==> config.mk <==
export PLATFORM = ihp-sg13g2
export DESIGN_NAME = lmho_fifo_flex
export DESIGN_NICKNAME = d
export VERILOG_FILES = /design/src/rtl/lmho_fifo_flex_pkg.sv /design/src/rtl/lmho_fifo_flex_ram.sv /design/src/rtl/lmho_fifo_flex.sv
export SDC_FILE = /design/constraint.sdc
export NUM_CORES = 2
export LEC_CHECK = 0
export ABC_AREA = 1
export BUFFER_PORTS_ARGS = -buffer_cell sg13g2_buf_4
export CORE_MARGIN = 18
export CORE_UTILIZATION = 59
export CTS_CLUSTER_SIZE = 8
export DETAILED_ROUTE_END_ITERATION = 12
export PLACE_DENSITY = 0.93
export REMOVE_ABC_BUFFERS = 1
export SLEW_MARGIN = 20
export SYNTH_ARGS = -nofsm -noshare
export SYNTH_HDL_FRONTEND = slang
export SYNTH_SLANG_ARGS = --single-unit
==> constraint.sdc <==
create_clock -name clk -period 1.7 [get_ports clk]
set_clock_uncertainty 0.05 [all_clocks]
set_input_delay 0.34 -clock clk [delete_from_list [all_inputs] [get_ports clk]]
set_output_delay 0.34 -clock clk [all_outputs]
set_load 0.01 [all_outputs]
==> src/rtl/lmho_fifo_flex_pkg.sv <==
// lmho_fifo_pkg
// Shared definitions for the flexible FIFO:
//   fifo_mode_e  read-mode selector (standard registered read or first-word-fall-through)
//   cnt_width()  bits needed to hold an occupancy of 0..words
//   ptr_width()  bits needed to address 0..words-1
//   ptr_inc()    pointer advance with explicit wrap, so any depth works (not only powers of two)
package lmho_fifo_pkg;

  typedef enum logic {
    FIFO_STD  = 1'b0,
    FIFO_FWFT = 1'b1
  } fifo_mode_e;

  function automatic int unsigned cnt_width(input int unsigned words);
    return $clog2(words + 1);
  endfunction

  function automatic int unsigned ptr_width(input int unsigned words);
    return (words > 2) ? $clog2(words) : 1;
  endfunction

  // Width of the occupancy count for the default depth of 4 words.
  localparam int unsigned DEFAULT_CNT_W = 3;

  // Wrap at words-1 back to 0 by comparison, never by truncating the pointer.
  function automatic int unsigned ptr_inc(input int unsigned ptr, input int unsigned words);
    return (ptr >= words - 1) ? 0 : ptr + 1;
  endfunction

endpackage

==> src/rtl/lmho_fifo_flex_ram.sv <==
// lmho_fifo_ram
// WORDS x WIDTH storage with one synchronous write port and one asynchronous
// read port. Contents are never reset.
//   clk      clock
//   i_we     write enable
//   i_waddr  write address
//   i_wdata  write data
//   i_raddr  read address
//   o_rdata  read data (combinational from i_raddr)
module lmho_fifo_ram #(
  parameter int unsigned WIDTH = 8,
  parameter int unsigned WORDS = 4,
  parameter int unsigned AW    = 2
) (
  input  logic             clk,
  input  logic             i_we,
  input  logic [AW-1:0]    i_waddr,
  input  logic [WIDTH-1:0] i_wdata,
  input  logic [AW-1:0]    i_raddr,
  output logic [WIDTH-1:0] o_rdata
);

  logic [WIDTH-1:0] r_mem [WORDS];

  always_ff @(posedge clk) begin
    if (i_we) begin
      r_mem[i_waddr] <= i_wdata;
    end
  end

  assign o_rdata = r_mem[i_raddr];

endmodule

==> src/rtl/lmho_fifo_flex.sv <==
// lmho_fifo_flex
// Parametrised synchronous FIFO of any depth >= 2 with selectable read mode.
// All status outputs are registered from the next-state occupancy.
//   clk            clock
//   reset          synchronous active-high reset
//   flush          synchronous clear of pointers, count, flags and sticky errors
//   winc/wdata     write request and data
//   wfull          full, writes ignored
//   walmost_full   count >= AF_THRESH
//   rinc           read request (FWFT: pop of head word)
//   rdata/rvalid   read data and its qualifier
//   rempty         empty, reads ignored
//   ralmost_empty  count <= AE_THRESH
//   count          occupancy
//   overflow       sticky: winc while full
//   underflow      sticky: rinc while empty
module lmho_fifo_flex
  import lmho_fifo_pkg::*;
#(
  parameter int unsigned WIDTH     = 512,
  parameter int unsigned WORDS     = 4,
  parameter int unsigned MODE      = 0,
  parameter int unsigned AF_THRESH = 3,
  parameter int unsigned AE_THRESH = 1
) (
  input  logic                          clk,
  input  logic                          reset,
  input  logic                          flush,
  input  logic                          winc,
  input  logic [WIDTH-1:0]              wdata,
  output logic                          wfull,
  output logic                          walmost_full,
  input  logic                          rinc,
  output logic [WIDTH-1:0]              rdata,
  output logic                          rempty,
  output logic                          ralmost_empty,
  output logic                          rvalid,
  output logic [$clog2(WORDS+1)-1:0]    count,
  output logic                          overflow,
  output logic                          underflow
);

  localparam int unsigned CW = cnt_width(WORDS);
  localparam int unsigned PW = ptr_width(WORDS);

  localparam logic [CW-1:0] L_WORDS = CW'(WORDS);
  localparam logic [CW-1:0] L_AF    = CW'(AF_THRESH);
  localparam logic [CW-1:0] L_AE    = CW'(AE_THRESH);

  logic [PW-1:0]    r_wptr;
  logic [PW-1:0]    r_rptr;
  logic [CW-1:0]    r_count;
  logic             r_wfull;
  logic             r_rempty;
  logic             r_walmost_full;
  logic             r_ralmost_empty;
  logic             r_overflow;
  logic             r_underflow;

  logic             w_wr_en;
  logic             w_rd_en;
  logic [CW-1:0]    w_count_next;
  logic [WIDTH-1:0] w_ram_rdata;

  // Flush blocks both ports for the cycle it is asserted.
  assign w_wr_en = winc & ~r_wfull  & ~flush;
  assign w_rd_en = rinc & ~r_rempty & ~flush;

  assign w_count_next = r_count + CW'(w_wr_en) - CW'(w_rd_en);

  always_ff @(posedge clk) begin
    if (reset || flush) begin
      r_wptr          <= '0;
      r_rptr          <= '0;
      r_count         <= '0;
      r_wfull         <= 1'b0;
      r_rempty        <= 1'b1;
      r_walmost_full  <= 1'b0;
      r_ralmost_empty <= 1'b1;
      r_overflow      <= 1'b0;
      r_underflow     <= 1'b0;
    end else begin
      if (w_wr_en) begin
        r_wptr <= PW'(ptr_inc(32'(r_wptr), WORDS));
      end
      if (w_rd_en) begin
        r_rptr <= PW'(ptr_inc(32'(r_rptr), WORDS));
      end
      r_count         <= w_count_next;
      r_wfull         <= (w_count_next == L_WORDS);
      r_rempty        <= (w_count_next == '0);
      r_walmost_full  <= (w_count_next >= L_AF);
      r_ralmost_empty <= (w_count_next <= L_AE);
      r_overflow      <= r_overflow  | (winc & r_wfull);
      r_underflow     <= r_underflow | (rinc & r_rempty);
    end
  end

  lmho_fifo_ram #(
    .WIDTH (WIDTH),
    .WORDS (WORDS),
    .AW    (PW)
  ) u_ram (
    .clk     (clk),
    .i_we    (w_wr_en),
    .i_waddr (r_wptr),
    .i_wdata (wdata),
    .i_raddr (r_rptr),
    .o_rdata (w_ram_rdata)
  );

  generate
    if (MODE == 32'(FIFO_FWFT)) begin : g_fwft
      // Head word is always presented; a read just advances to the next one.
      assign rdata  = w_ram_rdata;
      assign rvalid = ~r_rempty;
    end else begin : g_std
      logic [WIDTH-1:0] r_rdata;
      logic             r_rvalid;

      // Output register kept here (not in the RAM) so a BRAM-based store can absorb it.
      always_ff @(posedge clk) begin
        if (reset) begin
          r_rdata  <= '0;
          r_rvalid <= 1'b0;
        end else if (flush) begin
          r_rvalid <= 1'b0;
        end else begin
          r_rvalid <= w_rd_en;
          if (w_rd_en) begin
            r_rdata <= w_ram_rdata;
          end
        end
      end

      assign rdata  = r_rdata;
      assign rvalid = r_rvalid;
    end
  endgenerate

  assign wfull         = r_wfull;
  assign rempty        = r_rempty;
  assign walmost_full  = r_walmost_full;
  assign ralmost_empty = r_ralmost_empty;
  assign count         = r_count;
  assign overflow      = r_overflow;
  assign underflow     = r_underflow;

endmodule
==> out/qor.txt <==
Hold Crit Class - in -> reg
worst-margin pin slew - 0.378 ns
switch share - 0.215
max-slew violation count - 0
crit path DAT - 2.22 ns
first-pass GRT wire length - 1090 mm
most frequent cells in the layout - tiehi, dfrbpq_1, o21ai_1
Layout area overhead - 34.8%
register area share after synthesis - 0.599
placed cell count - 16200
unrepaired setup endpoints after global routing - true
Initial Util - 0.594
Slew headroom - 0.849
latest clock arrival within the worst-skew pair - 0.48 ns
die width - 633 µm
Critical Path End Type - register
simple-gate portion of the synthesized area - 0.0943
logic gate share of total power - 0.087
CTS root buf - buf_16
gr ovfl total - 0
Mapped Area - 0.210 mm²
initial antenna violation count - 3
CP Max Fanout - 8
max-fanout violation count - 1
htree depth - 6
Final Hold Viols - 0
Finished Cell Area - 0.284 mm²
r2r startpoint - r_rptr[0]
die footprint - 0.401 mm²
via/cell ratio - 7.98
post-synthesis compound-gate area fraction - 0.181
Detail Placement HPWL - 391 mm
failing checks - max-fanout violations, negative setup slack
DR WL Metal4 - 252 mm
commonest non-fill, non-tap cell in the layout - tiehi
FP Rows - 157
Routed WL - 885 mm
Hold Startpoint - reset
fraction of layout cells with a size suffix above 1 - 0.148
post-synthesis xor/xnor area fraction - 0.000207
Max IR drop VDD - 0.0109 V
clock transition at the registers of the reported paths - 0.03 ns
static leakage - 7640 nW
vias in the first global route - 119000
Total Power - 0.166 W
routability cong. - 0.577
WS Path Type - in -> reg
DIE HEIGHT - 633 µm
Num CTS Buffers - 403
vias post-DR - 137000
hold_ws - 0.220 ns
clock power share - 0.348
post-synthesis cell count - 11800
final net count - 17700
main combinational cell family by area after synthesis - compound AO/OA/AOI/OAI gates
Yosys Warn Count - 1
fmax - 509 MHz
Reg power frac - 0.565
wl on Metal2 - 334 mm
power density over the cells - 584 mW/mm²
Sink Count - 2574
endpoints failing setup - 863
DP Area - 0.253 mm²
Port Buf Inserts - 1038
Tapcell Cnt - 0
flops & latches, synth - 2574
number of remaining DRC errors - 0
Period minus WS final - 1.96 ns
overall routing resource usage - 0.240
worst path required time - 1.96 ns
DRT iter0 DRCs - 24700
CP Launch Point - rinc
setup ws final - -0.265 ns
worst-case clock buffer depth - 4
CTS tree - done
routed length on Metal3 - 288 mm
crit share post-route - 1.16
Int Pwr - 0.130 W
critical path startpoint category - input pin
net switching power figure - 0.0356 W
Max Cap Viol - 0
core box area - 0.354 mm²
# IOs - 1039
final non-filler cell total - 17200
DRT Pass-1 Iters - 6
multiplexer share of the synthesized area - 0.0441
outcome - finished, violations left
Routed Antenna Nets - 0
largest net degree at the start of global routing - 17
Avg WL per Cell - 51.4 µm
Yosys cell types - 25
syn_area_per_cell - 17.9 µm²
==> path summary, 6_finish.rpt <==
check,to,slack [ns],cells after the start
worst max-delay path,rdata[245],-0.26,11
worst max register to register,rdata[278],-0.20,8
worst min register to register,u_ram.r_mem[2][96],0.23,2
worst min-delay path,rempty,0.22,4
==> metrics by stage <==
step / setup TNS, ns / util / worst slack [ns]
floorplan: - / - / -36.52
global placement: -0.753 / 0.714 / -0.0653
detailed placement: -34.72 / 0.714 / -0.352
CTS: 0 / 0.791 / 0.00424
global route: -14.41 / 0.801 / -0.213
finish: -41.20 / 0.801 / -0.265
==> area by class of cell <==
type / instances / area, µm²
flip-flops and latches: 2574 / 126000
fillers: 9170 / 70400
multi-input cells: 7216 / 68000
repair buffers: 3401 / 46700
tie cells: 2574 / 18700
clock buffers: 409 / 18600
inverters: 1035 / 5640
diodes: 4 / 21.8
clock inverters: 1 / 7.26
==> power by group through the flow <==
stage               sequential, W  clock, W  combinational [W]
floorplan                  0.0923         0            0.00880
global placement           0.0925         0            0.00925
detailed placement         0.0928         0            0.00989
CTS                        0.0926    0.0540             0.0117
global route               0.0937    0.0582             0.0147
finish                     0.0936    0.0577             0.0144
==> layer usage <==
layer | global-route usage | vias up | part of all wire
Metal3 | 0.283 | 21800 | 0.32
Metal1 | - | 49900 | -
Metal5 | 0.00366 | - | 0.013
Metal2 | 0.588 | 63800 | 0.38
Metal4 | 0.126 | 1958 | 0.28
==> cells in the mapped netlist <==
master	count	area [µm²]
inv_2	1	7.26
a22oi_1	512	5550
nor3_1	2	18.1
nor4_1	1	10.9
nor3_2	1	16.3
a21oi_2	1	14.5
nor2_2	3	32.7
xnor2_1	3	43.5
buf_2	293	2660
buf_1	251	1820
nor2_1	519	3770
a21oi_1	1542	14000
nand3_1	7	63.5
dfrbpq_1	2574	126000
buf_4	322	4670
and2_1	1	9.07
o21ai_1	2049	18600
inv_4	1	10.9
nand2b_1	515	4670
tiehi	1	7.26
buf_8	94	2220
nand2_1	1543	11200
inv_1	1033	5620
mux2_1	512	9290
nand2_2	5	54.4
==> cell families after synthesis <==
| kind of cell | Yosys count |
|---|---|
| flops | 2574 |
| buf+inv | 1995 |
| simple gates | 2597 |
| other cells | 1 |
| mux | 512 |
| compound gates | 4104 |
| xor+xnor | 3 |
==> state kept, by name, summed over array words and instances, names as in the netlist, 2 cells and up <==
register	count
rdata	512
r_rptr	2
r_wptr	2
count	3
u_ram.r_mem	2048
==> what timing repair did <==
action                                  in CTS  in global routing
resized for setup                           33                432
endpoints found under the setup margin     153                708
hold buffers                               513                  1
endpoints found under the hold margin     2022                  2
pin swaps                                    1                 40
cloned                                       0                  0
setup buffers                                8                 59
==> critical path: stages <==
cell	delay, ns
dlygate4sd3_1	0.35
buf_4	0.10
inv_1	0.06
nor3_2	0.12
buf_8	0.15
buf_16	0.10
buf_8	0.10
buf_1	0.20
buf_1	0.21
o21ai_1	0.19
a21oi_1	0.25
Power figures use the tool's default switching activity.
